File: config.mk
export PLATFORM = ihp-sg13g2
export DESIGN_NAME = multi_count_toggle
export DESIGN_NICKNAME = d
export VERILOG_FILES = /design/src/rtl/multi_count_toggle.sv
export SDC_FILE = /design/constraint.sdc
export NUM_CORES = 1
export LEC_CHECK = 0
export ABC_AREA = 1
export BUFFER_PORTS_ARGS = -buffer_cell sg13g2_buf_2
export CAP_MARGIN = 5
export CELL_PAD_IN_SITES_DETAIL_PLACEMENT = 0
export CELL_PAD_IN_SITES_GLOBAL_PLACEMENT = 2
export CORE_MARGIN = 25
export CORE_UTILIZATION = 41
export DETAILED_ROUTE_END_ITERATION = 16
export HOLD_SLACK_MARGIN = 0.02
export PLACE_DENSITY = 0.84
export SYNTH_ARGS = -nofsm -noshare
export SYNTH_HDL_FRONTEND = slang
export SYNTH_SLANG_ARGS = --single-unit
File: constraint.sdc
create_clock -name i_Clk -period 3.4 [get_ports i_Clk]
set_clock_uncertainty 0.15 [all_clocks]
set_input_delay 0.34 -clock i_Clk [delete_from_list [all_inputs] [get_ports i_Clk]]
set_output_delay 0.34 -clock i_Clk [all_outputs]
set_load 0.02 [all_outputs]
File: src/rtl/multi_count_toggle.sv
// Multi-channel count-and-toggle: each channel divides the clock by a runtime
// limit, producing a square wave and a terminal-count strobe; one is muxed out.
module multi_count_toggle #(
    parameter int NUM_CH        = 4,
    parameter int CNT_W         = 24,
    parameter int DEFAULT_LIMIT = 10,
    localparam int SEL_W        = (NUM_CH > 1) ? $clog2(NUM_CH) : 1
) (
    input  logic              i_Clk,
    input  logic              i_Reset,
    input  logic [NUM_CH-1:0] i_Enable,
    input  logic              i_Wr_En,
    input  logic [SEL_W-1:0]  i_Wr_Addr,
    input  logic [CNT_W-1:0]  i_Wr_Data,
    input  logic [SEL_W-1:0]  i_Sel,
    output logic [NUM_CH-1:0] o_Toggle,
    output logic [NUM_CH-1:0] o_Pulse,
    output logic              o_Sel_Toggle
);

    logic [CNT_W-1:0]         limit_q  [NUM_CH];
    logic [CNT_W-1:0]         count_q  [NUM_CH];
    logic [CNT_W-1:0]         term_cnt [NUM_CH];
    logic [NUM_CH-1:0]        wr_hit;
    logic [(1<<SEL_W)-1:0]    toggle_pad;

    // Zero-padding the toggle vector makes out-of-range selects read 0.
    always_comb begin
        toggle_pad                = '0;
        toggle_pad[NUM_CH-1:0]    = o_Toggle;
        wr_hit                    = '0;
        for (int unsigned c = 0; c < NUM_CH; c++) begin
            wr_hit[c]   = i_Wr_En && (i_Wr_Addr == SEL_W'(c));
            term_cnt[c] = (limit_q[c] == '0) ? '0 : limit_q[c] - 1'b1;
        end
    end

    always_ff @(posedge i_Clk) begin
        if (i_Reset) begin
            for (int unsigned c = 0; c < NUM_CH; c++) begin
                count_q[c] <= '0;
                limit_q[c] <= CNT_W'(DEFAULT_LIMIT);
            end
            o_Toggle     <= '0;
            o_Pulse      <= '0;
            o_Sel_Toggle <= 1'b0;
        end else begin
            o_Sel_Toggle <= toggle_pad[i_Sel];
            for (int unsigned c = 0; c < NUM_CH; c++) begin
                if (wr_hit[c])
                    limit_q[c] <= i_Wr_Data;
                // Disable beats write, write beats terminal count.
                if (!i_Enable[c]) begin
                    count_q[c]  <= '0;
                    o_Toggle[c] <= 1'b0;
                    o_Pulse[c]  <= 1'b0;
                end else if (wr_hit[c]) begin
                    count_q[c]  <= '0;
                    o_Pulse[c]  <= 1'b0;
                end else if (count_q[c] == term_cnt[c]) begin
                    count_q[c]  <= '0;
                    o_Toggle[c] <= ~o_Toggle[c];
                    o_Pulse[c]  <= 1'b1;
                end else begin
                    count_q[c]  <= count_q[c] + 1'b1;
                    o_Pulse[c]  <= 1'b0;
                end
            end
        end
    end

endmodule

==> reports/summary.md, run 1 <==
For this design the ratio of total power to cell area is 217.4 mW/mm^2. TritonCTS built the clock tree. The die covers 0.08097 mm^2. The clock insertion delay at the later pin of the skew report was 0.31 ns. For this run the aggregate overflow at the end of global routing stands at 0. Entering global routing, the biggest net connects 9 pins. For the final cell utilization of the core, the log shows 47.76%. The tools report the type of origin of the critical path as a flop.

The share of synthesized area in the top cell type comes to 43.66%. The initial antenna violation count came out at 0. The worst setup path is captured at a flop. The area overhead of the layout relative to synthesis was 14.13%. The critical path is of the flop to flop type. The H-tree was split into 2 levels. The switching power summed over all nets was 0.9219 mW.

For this configuration, the core starts out at a cell density of 41.85%. The number of storage elements in the synthesis netlist is 201, and the placed instance area is 0.02418 mm^2. The congestion estimate from routability-driven global placement came to 0.4580. The tightest hold path in the finished design has a slack of 0.08352 ns.

Sorting the synthesized cells by area gives the leading types as sg13g2_dfrbpq_1 44%, sg13g2_nand2_1 12%, sg13g2_xnor2_1 7.9%, sg13g2_nor3_2 5.9%, sg13g2_inv_1 5.1%. The number of buffers and inverters on the critical path is 5. For this design the static power due to leakage is 1843 nW. The sequential cell area in the final layout came out at 0.009847 mm^2. The final period demand of the worst path was 3.134 ns. The design area came out at 0.02574 mm^2.

Cell class contributing the biggest share of worst-path delay: simple AND/OR/NAND/NOR gates. The HPWL after detailed placement is 32.20 mm. The total iterations of the first detailed-routing run is 4. For the post-synthesis sequential area ratio, the log shows 43.66%. The library cell contributing the largest single delay on the critical path is sg13g2_nand3_1. The die boundary width was 284.5 um.

In this run, distinct cell masters in the synthesized netlist total 31. The logs give 0 for the number of max-fanout violations in the final report and 36.8% for the clock share of power. The part of the total power dissipated in sequential elements was 58.3%; the total power after layout was 5.597 mW. The worst register-to-register path begins at limit_q[0][1]. In the final design database the tool counted 1,909 nets.

The run finished with clean final reports. The global routing usage summed across all routing layers was 6.552%. The tree is rooted in a sg13g2_buf_8. The worst register-to-register path ends at count_q[0][20].

The floorplan step defined a core boundary enclosing 0.05390 mm^2. The share of layout cells above drive strength 1 is 14.82%, and the total number of clock tree sinks is 201. At the pin with the least slew margin, the transition time is 0.3797 ns. In the routed layout, each cell is associated on average with a via count of 5.124. The final count of hold timing violations is 0, and the reg-to-reg setup timing slack is 0.27 ns.

The final max-slew violation count was 0; the number of buffers between clock root and the deepest sink was 3. The tools report the number of remaining DRC errors as 0. Data on the critical path arrives at its endpoint at 3.17 ns. The total standard cell area after synthesis is 0.02255 mm^2. Summing all multi-input logic gate instances after layout gives 0.01077 mm^2. The commonest cells after synthesis are 380 x sg13g2_nand2_1, 210 x sg13g2_inv_1, 201 x sg13g2_dfrbpq_1. In this run the worst setup path begins at limit_q[0][1]. The number of cells on the worst reg-to-reg path is 24. Summed over all instances, the cell type with the most area after synthesis is sg13g2_dfrbpq_1. The most critical setup path has its endpoint at count_q[0][20]. Of the total power, the share spent switching nets is 16.47%. In this run the tightest slew margin relative to its limit is 84.86%. The number of diodes was 0. After detailed routing, the average wire length per cell comes to 21.56 um. Of all nets on the critical path, the largest fanout is 8. The share of total power dissipated in combinational logic is 4.9%.

The via count of the first global-routing pass came out at 9,955. The critical path runs through a total of 24 cells. The total of warnings raised by yosys is 1, and the filler cell count is 3,351. Setup repair after global routing left no endpoint under its margin.

The average cell area after synthesis came out at 14.43 um^2. The clock-pin slew on the worst setup and hold paths works out to 0.03 ns. For this run, the top clock speed supported by timing is 319.1 MHz. Walking the worst path, the cells encountered are nor2_2, nand4_1, buf_2, nor3_2, nand3_1, nor3_2, nand3_1, nor3_1, nand3_1, nor3_1, nand3_1, buf_1, buf_1, nand2_1, xnor2_1, nand2_1, nor2_1, nand2_1, nor2_2, nand2_1, nand3_1, buf_4, buf_2, nor3_2. The number of vias after detailed routing was 9,612. The max-capacitance violation count is 0, and the largest voltage drop on the vdd net is 0.01267 V. The wire length of the first global-routing pass is 62.88 mm. Summed over all failing endpoints, the final setup total negative slack is 0 ns.

The first routing iteration left 350 violations. For the antenna violation net count after detailed routing, the log shows 0. The most numerous cell type found on the critical path is sg13g2_nand3_1. In this run the count of I/O pins placed on the die edge is 44.

After clock tree synthesis, the flow added hold-fix buffers numbering 0. Worst endpoint required time: 3.44 ns. Summed over all layers, the routed wires come to 40.45 mm.

The tools report the count of inserted tapcells as 0. The count of standard-cell rows is 61. Port buffering added 43 buffers. Among all cell types in the netlist, the one instantiated most often is sg13g2_nand2_1. Internal power consumption: 4.673 mW.

In this run the worst hold path is classified as input pin to flop. The die height was 284.5 um. The run gives 1,563 as the number of instances in the synthesized netlist.

The number of buffers created by CTS is 31. Most instantiated flip-flop cell in the synthesis netlist: sg13g2_dfrbpq_1. In this design, the stage delay of the slowest critical-path cell is 0.25 ns. Setup violations remaining at the end of the flow were counted as 0.

In the finished design, the share of the clock period the worst path needs comes to 92.17%.
## repair_timing
item                                    in CTS  in global routing
gates resized for setup                      0                  6
setup buffers                                0                 13
endpoints found under the setup margin       0                 54
## metrics by stage
step	cells	setup slack, ns
final	1876	0.2664
after global routing	1876	0.004164
after CTS	1863	0.08138
after detailed placement	1828	0.09914
after global placement	1828	0.2084
after floorplan	1763	0.7488
## cell families after synthesis
group	synth area share [%]
flip-flops	43.66
buffers and inverters	8.575
other	0.03218
AO/OA/AOI/OAI	5.493
AND/OR/NAND/NOR	33.62
XOR/XNOR	8.624
## placed cells by master, fill, tap and decap left out
master,netlist,layout
sg13g2_a21oi_1,20,20
sg13g2_a22oi_1,8,8
sg13g2_and2_1,1,1
sg13g2_and2_2,1,1
sg13g2_buf_1,21,71
sg13g2_buf_16,3,29
sg13g2_buf_2,4,53
sg13g2_buf_4,10,5
sg13g2_buf_8,13,5
sg13g2_dfrbpq_1,201,201
sg13g2_inv_1,210,211
sg13g2_inv_2,2,2
sg13g2_nand2_1,380,379
sg13g2_nand2_2,31,32
sg13g2_nand2b_1,20,20
sg13g2_nand2b_2,1,1
sg13g2_nand3_1,70,70
sg13g2_nand3b_1,9,9
sg13g2_nand4_1,15,15
sg13g2_nor2_1,117,117
sg13g2_nor2_2,54,54
sg13g2_nor2b_1,9,9
sg13g2_nor2b_2,5,5
sg13g2_nor3_1,20,20
sg13g2_nor3_2,81,81
sg13g2_nor4_1,5,5
sg13g2_nor4_2,10,10
sg13g2_o21ai_1,107,107
sg13g2_tiehi,1,201
sg13g2_xnor2_1,123,123
sg13g2_xor2_1,11,11
## worst min path at each step
stage / startpoint / endpoint / slack (ns) / depth (start not counted)
floorplan: count_q[0][0] / count_q[0][0] / 0.11 / 1
global placement: count_q[1][2] / count_q[1][2] / 0.14 / 2
detailed placement: count_q[0][0] / count_q[0][0] / 0.14 / 1
CTS: i_Sel[1] / o_Sel_Toggle / 0.06 / 3
global route: i_Sel[1] / o_Sel_Toggle / 0.05 / 3
finish: i_Sel[1] / o_Sel_Toggle / 0.08 / 3
## worst reg2reg max path, stage by stage (launching register included)
cell             delay [ns]
sg13g2_dfrbpq_1        0.20
sg13g2_nor2_2          0.09
sg13g2_nand4_1         0.10
sg13g2_buf_2           0.12
sg13g2_nor3_2          0.14
sg13g2_nand3_1         0.18
sg13g2_nor3_2          0.13
sg13g2_nand3_1         0.17
sg13g2_nor3_1          0.12
sg13g2_nand3_1         0.14
sg13g2_nor3_1          0.11
sg13g2_nand3_1         0.25
sg13g2_buf_1           0.13
sg13g2_buf_1           0.12
sg13g2_nand2_1         0.06
sg13g2_xnor2_1         0.09
sg13g2_nand2_1         0.05
sg13g2_nor2_1          0.07
sg13g2_nand2_1         0.07
sg13g2_nor2_2          0.09
sg13g2_nand2_1         0.06
sg13g2_nand3_1         0.05
sg13g2_buf_4           0.12
sg13g2_buf_2           0.15
sg13g2_nor3_2          0.05
## area by class of cell
type,count,area share [%]
flip-flops and latches,201,38.25
inverters,212,4.497
clock inverters,1,0.02115
repair buffers,129,4.152
tie cells,201,5.667
multi-input cells,1098,41.84
clock buffers,34,5.568
## sequential cells by signal (all words and copies together) (netlist names)
| register | count |
|---|---|
| count_q | 96 |
| o_Pulse | 4 |
| o_Toggle | 4 |
| o_Sel_Toggle | 1 |
| limit_q | 96 |
## power by group through the flow
stage	Sequential, mW	Combinational [mW]	Clock [mW]
6_report	3.27	0.273	2.06
5_1_grt	3.27	0.312	2.18
4_1_cts	3.27	0.272	2.09
3_5_place_dp	3.29	0.271	0
3_3_place_gp	3.29	0.270	0
2_1_floorplan	3.29	0.195	0
## per-layer routing
layer | up-vias | GRT usage [%] | routed length (um)
Metal1 | 5479 | - | -
Metal2 | 4055 | 15.87 | 21650
Metal3 | 74 | 10.82 | 17910
Metal4 | 4 | 0 | 880
Metal5 | - | 0 | 10
Power figures use the tool's default switching activity.
==> run 2: changes to the inputs <==
--- a/config.mk
+++ b/config.mk
@@ -15,6 +15,7 @@
 export DETAILED_ROUTE_END_ITERATION = 16
 export HOLD_SLACK_MARGIN = 0.02
 export PLACE_DENSITY = 0.84
+export SETUP_SLACK_MARGIN = 0.5
 export SYNTH_ARGS = -nofsm -noshare
 export SYNTH_HDL_FRONTEND = slang
 export SYNTH_SLANG_ARGS = --single-unit
==> reports/summary.md, run 2 (same netlist as run 1, synthesis figures left out) <==
STA puts the critical path data arrival time at 2.96 ns. In the final layout, the registers with the most flip-flops are count_q: 96 flops, limit_q: 96 flops. The peak clock frequency supported by timing is 341.6 MHz. The core area is 0.05390 mm^2. The run gives 201 as the total number of clock tree sinks.

The reg-to-reg setup timing slack was 0.47 ns. The finished layout holds 1,985 standard cells, fillers aside. The tools report the number of H-tree levels as 2. The final period demand of the worst path is 2.928 ns. At the end of routability-driven placement, the weighted congestion stood at 0.4580. The run gives 0 as the antenna violation net count after detailed routing. The run gives 0 as the final count of hold timing violations. The total global routing overflow was 0. The worst setup path is launched from a flop. Dividing the detail-routed wire length by the instance count gives 21.32 um. The port buffer count came out at 43. The reported leakage power was 1774 nW.

The peak per-stage delay on the critical path was 0.19 ns; the largest voltage drop on the vdd net was 0.01298 V. The number of placed instances with taps included is 1,828, and the die boundary width is 284.5 um. TritonCTS built the clock tree. The accumulated negative setup slack came out at 0 ns. Number of max-fanout violations in the final report: 0. The run gives 10,060 as the via count of the first global-routing pass. Class of the most critical setup path: flop to flop. Summing over every cut layer, the via total after detailed routing is 10,080. The path depth of the worst reg2reg path works out to 32. The count of pins on the block boundary came out at 44. Measured on the finished design, the core utilization comes to 50.72%. The largest fanout on the critical path was 5; the initial antenna violation count was 0. Leaving out fill and tap cells, the most frequent cell in the layout is sg13g2_nand2_1.

Across the run, the number of max-cap violations was 0. The final layout contains 2,018 nets. The floorplan step set the die height to 284.5 um. The detailed-route wire length is 42.32 mm, and the power density relative to cell area is 206.5 mW/mm^2. The number of vias per cell was 5.078. The tools report the root buffer selected by CTS as sg13g2_buf_8. Once routing completed, OpenROAD measured the worst setup slack at 0.4724 ns. Number of cells on the worst hold path: 3.

Entering global routing, the biggest net connects 9 pins. The final max-slew violation count is 0. By instance count, the cell type seen most on the critical path is sg13g2_buf_1. The HPWL after detailed placement is 32.20 mm, and the clock insertion delay at the later pin of the skew report is 0.31 ns. Share of layout cells above drive strength 1: 18.59%. The count of standard-cell rows is 61. Of the available clock period, the critical path in the final layout requires 86.11%. For the number of diodes, the log shows 0. The library cell contributing the largest single delay on the critical path was sg13g2_dfrbpq_2.

The top cell types in the final layout, fill and taps aside, are 360 x sg13g2_nand2_1, 210 x sg13g2_inv_1, 201 x sg13g2_tiehi. The number of buffers between clock root and the deepest sink is 3, and the worst endpoint required time is 3.43 ns. For the number of buffers created by CTS, the log shows 31. For the pin with the worst max-slew slack, the measured transition is 0.4429 ns.

The initial detailed-routing violation count is 422. For this run, design rule violations remaining after detail routing come to 0. The min-delay analysis places its worst path in the category input pin to flop. The die covers 0.08097 mm^2. The worst setup path is captured at a flop. The logs give 0 for the count of inserted tapcells and 5 for the total iterations of the first detailed-routing run. The global routing usage summed across all routing layers came out at 6.615%. The logs give 63.56 mm for the wire length of the first global-routing pass and 0.09914 ns for the pre-CTS worst setup slack.

After clock tree synthesis, the flow added hold-fix buffers numbering 0. Measured against its own limit, the worst slew margin works out to 82.34%. The area overhead of the layout relative to synthesis works out to 21.20%.

The filler cells instantiated in the layout total 3,245. The run gives 0 as the number of endpoints failing setup at the final stage. The clock-pin slew on the worst setup and hold paths works out to 0.03 ns. Setup repair after global routing could not meet its margin everywhere. The flow ran to the end, and the final reports show no timing, DRC or antenna violations. The tools report the initial core utilization as 41.85%.
-- run 2: changes by cell type in the layout (fill, tap and decap cells not counted), sizes merged --
| cell | before | now |
|---|---|---|
| buf | 163 | 272 |
-- run 2: final cells by class --
| cell class | instances | area (um^2) | share of cell area, % |
|---|---|---|---|
| clock buffer | 34 | 1433 | 5.244 |
| clock inverter | 1 | 5.443 | 0.01991 |
| inverter | 212 | 1159 | 4.241 |
| multi-input combinational | 1098 | 10970 | 40.12 |
| sequential | 201 | 9869 | 36.10 |
| tie | 201 | 1459 | 5.337 |
| timing repair buffer | 238 | 2442 | 8.934 |
-- run 2: per-stage QoR --
step | cell area (um^2) | hold slack (ns) | power [mW]
6_report | 27340 | 0.08432 | 5.645
5_1_grt | 27340 | 0.05474 | 5.806
4_1_cts | 25890 | 0.05692 | 5.633
3_5_place_dp | 24180 | 0.1385 | 3.564
3_3_place_gp | 24180 | 0.1367 | 3.562
2_1_floorplan | 24010 | 0.1064 | 3.482
-- run 2: path summary, 6_finish.rpt --
check                                 endpoint           from
worst max-delay path            count_q[3][14]  limit_q[3][2]
worst min-delay path              o_Sel_Toggle       i_Sel[1]
worst max register to register  count_q[3][14]  limit_q[3][2]
worst min register to register   count_q[2][0]  count_q[2][0]
-- run 2: power breakdown --
group          switching, mW  total, mW  internal (mW)
sequential            0.0219       3.27           3.25
combinational          0.196      0.316          0.120
clock                  0.720       2.06           1.34
total                  0.938       5.64           4.71
-- run 2: repair_timing --
| action | in CTS | in global routing |
|---|---|---|
| setup endpoints to repair | 91 | 104 |
| gates resized for setup | 16 | 115 |
| gates cloned | 0 | 0 |
| pin swaps | 13 | 70 |
| setup buffers | 24 | 98 |
-- run 2: worst max-delay path, delay by kind of cell (launching register included) --
family | cells | cell delay, ns
xor gates and xnor gates | 2 | 0.20
buffers and inverters | 22 | 1.56
DFF | 1 | 0.19
and+or+nand+nor | 8 | 0.69
-- run 2: per-layer routing --
layer,wire (um),share of wire [%],GRT usage [%],vias to the layer above
Metal5,0,0,0,-
Metal4,874,2.1,0,0
Metal3,18240,43,10.86,81
Metal1,-,-,-,5702
Metal2,23200,55,16.11,4296
==> run 3: changes to the inputs <==
--- a/config.mk
+++ b/config.mk
@@ -10,10 +10,12 @@
 export CAP_MARGIN = 5
 export CELL_PAD_IN_SITES_DETAIL_PLACEMENT = 0
 export CELL_PAD_IN_SITES_GLOBAL_PLACEMENT = 2
+export CORE_ASPECT_RATIO = 0.9
 export CORE_MARGIN = 25
 export CORE_UTILIZATION = 41
 export DETAILED_ROUTE_END_ITERATION = 16
 export HOLD_SLACK_MARGIN = 0.02
+export MAX_ROUTING_LAYER = Metal4
 export PLACE_DENSITY = 0.84
 export SETUP_SLACK_MARGIN = 0.5
 export SYNTH_ARGS = -nofsm -noshare
==> reports/summary.md, run 3 (same netlist as run 1, synthesis figures left out) <==
The analysis attributes to cell leakage a power of 1791 nW. The largest individual stage delay along the critical path comes from the cell sg13g2_dfrbpq_2. The layout has 3,231 filler cells. Measured against its own limit, the worst slew margin works out to 83.53%.

The via count of the first global-routing pass is 10,350. The top metal layer carrying routed signals was Metal4. The worst-case IR drop observed on VDD is 0.007527 V.

Dividing the detail-routed via count by the number of cells gives 5.117. Antenna violation net count after detailed routing: 0. Measured on the finished design, the core utilization comes to 50.52%.

Entering global routing, the biggest net connects 9 pins. The logs give 0.05409 mm^2 for the core area and 9.388% for the global routing usage summed across all routing layers. Data arrives at the worst endpoint at 3.01 ns.

Summed over all layers, the global routing overflow is 0. For the final count of hold timing violations, the log shows 0. The tools report the wire length on Metal2 as 23.15 mm. TritonCTS built the clock tree.

Cell type with the highest occurrence count on the critical path: sg13g2_buf_1. In this run the worst path has a maximum fanout of 3. The routed wire length on Metal3 is 19.22 mm. The number of endpoints failing setup at the final stage came out at 0. The die boundary width was 297.2 um; the routability congestion estimate was 0.5583.

The logs give 65.02 mm for the wire length of the first global-routing pass and 58 for the count of standard-cell rows. The wire-length estimate of the detail-placed layout is 32.66 mm. The initial detailed-routing violation count was 430; the number of diodes was 0. The clock passes through at most 3 buffers. The design area is 0.02733 mm^2, and the placed instance area is 0.02418 mm^2. The largest registers in the layout are count_q: 96 flops, limit_q: 96 flops.

After detailed routing, the average wire length per cell comes to 21.72 um. The run gives 0 as the max-capacitance violation count. Clock-pin slew was measured on the worst setup and hold paths at 0.03 ns. The worst setup path is launched from a flop. The worst endpoint required time was 3.43 ns. Counting every sink on the clock net gives 201. The cell sitting at the root of the clock tree is a sg13g2_buf_8. Worst hold path class: input pin to flop. During I/O placement, the number of pins put on the boundary was 44. For this configuration, the core starts out at a cell density of 41.70%. Across all hold checks on the routed design, the worst slack comes to 0.08754 ns. Setup repair after global routing could not meet its margin everywhere.

The library cell used most frequently in the layout, excluding fill and tap cells, is sg13g2_nand2_1. The class of the most critical setup path was flop to flop. The run gives 43.02 mm as the detailed-route wire length. For the worst-skew pair, the clock arrives at the later sink with an insertion delay of 0.31 ns. Static timing analysis puts the maximum clock frequency at 335.7 MHz. Cells with a size suffix above 1 make up 18.64% of the layout. For the pin with the worst max-slew slack, the measured transition is 0.4131 ns. The total iterations of the first detailed-routing run was 4.

The power density relative to cell area came out at 206.5 mW/mm^2. The run finished with clean final reports. At the end of the flow, the number of nets in the layout was 2,013. The tools report the endpoint class of the critical path as a flop. The peak per-stage delay on the critical path is 0.20 ns, and the total die area is 0.08100 mm^2. Summed over all nets, wire length on Metal4 after detailed routing comes to 650 um. In this run the vertical extent of the chip is 272.5 um. The top cell types in the final layout, fill and taps aside, are 356 x sg13g2_nand2_1, 211 x sg13g2_inv_1, 201 x sg13g2_tiehi.

Clock tree synthesis inserted a total of 31 buffers. For this block, the via count after detailed routing is 10,130. The port buffer count was 43; the area overhead of the layout relative to synthesis was 21.16%.

The final max-slew violation count is 0. For the number of max-fanout violations in the final report, the log shows 0. Of the available clock period, the critical path in the final layout requires 87.60%. The worst path needs 2.979 ns of the cycle, external delays included.

The clock tree synthesis step divided the H-tree into 2 levels. The logs give 0 for the count of inserted tapcells and 0 for the number of remaining DRC errors. The initial antenna violation count was 0.
[run 3: through the flow]
step / power (mW) / cells / setup TNS, ns / worst slack [ns]
final: 5.643 / 1980 / 0 / 0.4215
after global routing: 5.804 / 1980 / 0 / 0.1676
after CTS: 5.638 / 1914 / 0 / 0.4952
after detailed placement: 3.564 / 1823 / -0.1812 / -0.02619
after global placement: 3.562 / 1823 / -0.3875 / -0.03337
after floorplan: 3.482 / 1763 / 0 / 0.7488
[run 3: metal layers]
layer / up-vias / track usage (%)
Metal5: - / -
Metal4: 0 / 0
Metal2: 4354 / 16.24
Metal3: 96 / 11.36
Metal1: 5681 / -
[run 3: path summary, 6_finish.rpt]
| check | startpoint | to | slack, ns | depth (start not counted) |
|---|---|---|---|---|
| min reg2reg | count_q[2][0] | count_q[2][0] | 0.13 | 1 |
| min | i_Sel[1] | o_Sel_Toggle | 0.09 | 3 |
| max reg2reg | limit_q[0][1] | o_Pulse[0] | 0.42 | 28 |
| max | limit_q[0][1] | o_Pulse[0] | 0.42 | 28 |
[run 3: where the power goes]
group / internal [mW] / total (mW) / switching, mW
combinational: 0.114 / 0.310 / 0.196
clock: 1.34 / 2.06 / 0.723
sequential: 3.25 / 3.27 / 0.0223
total: 4.70 / 5.64 / 0.941
[run 3: repair_timing]
item                                    4_1_cts  5_1_grt
setup buffers                                56       66
endpoints found under the setup margin       98      104
resized for setup                            16      107
hold buffers                                  0        0
hold endpoints to repair                      0        0
pin swaps                                    20       63
[run 3: cell type report]
cell class	instances	area (um^2)	share of cell area (%)
sequential	201	9870	36.12
timing repair buffer	233	2422	8.863
tie	201	1459	5.338
clock buffer	34	1433	5.245
inverter	212	1158	4.236
clock inverter	1	5.443	0.01992
multi-input combinational	1098	10980	40.18
[run 3: critical path, delay by kind of cell (launching register included)]
kind	cells	cell delay (ns)
simple gates	14	1.38
buf+inv	12	0.90
flops	1	0.20
xor+xnor	1	0.08
compound gates	1	0.13
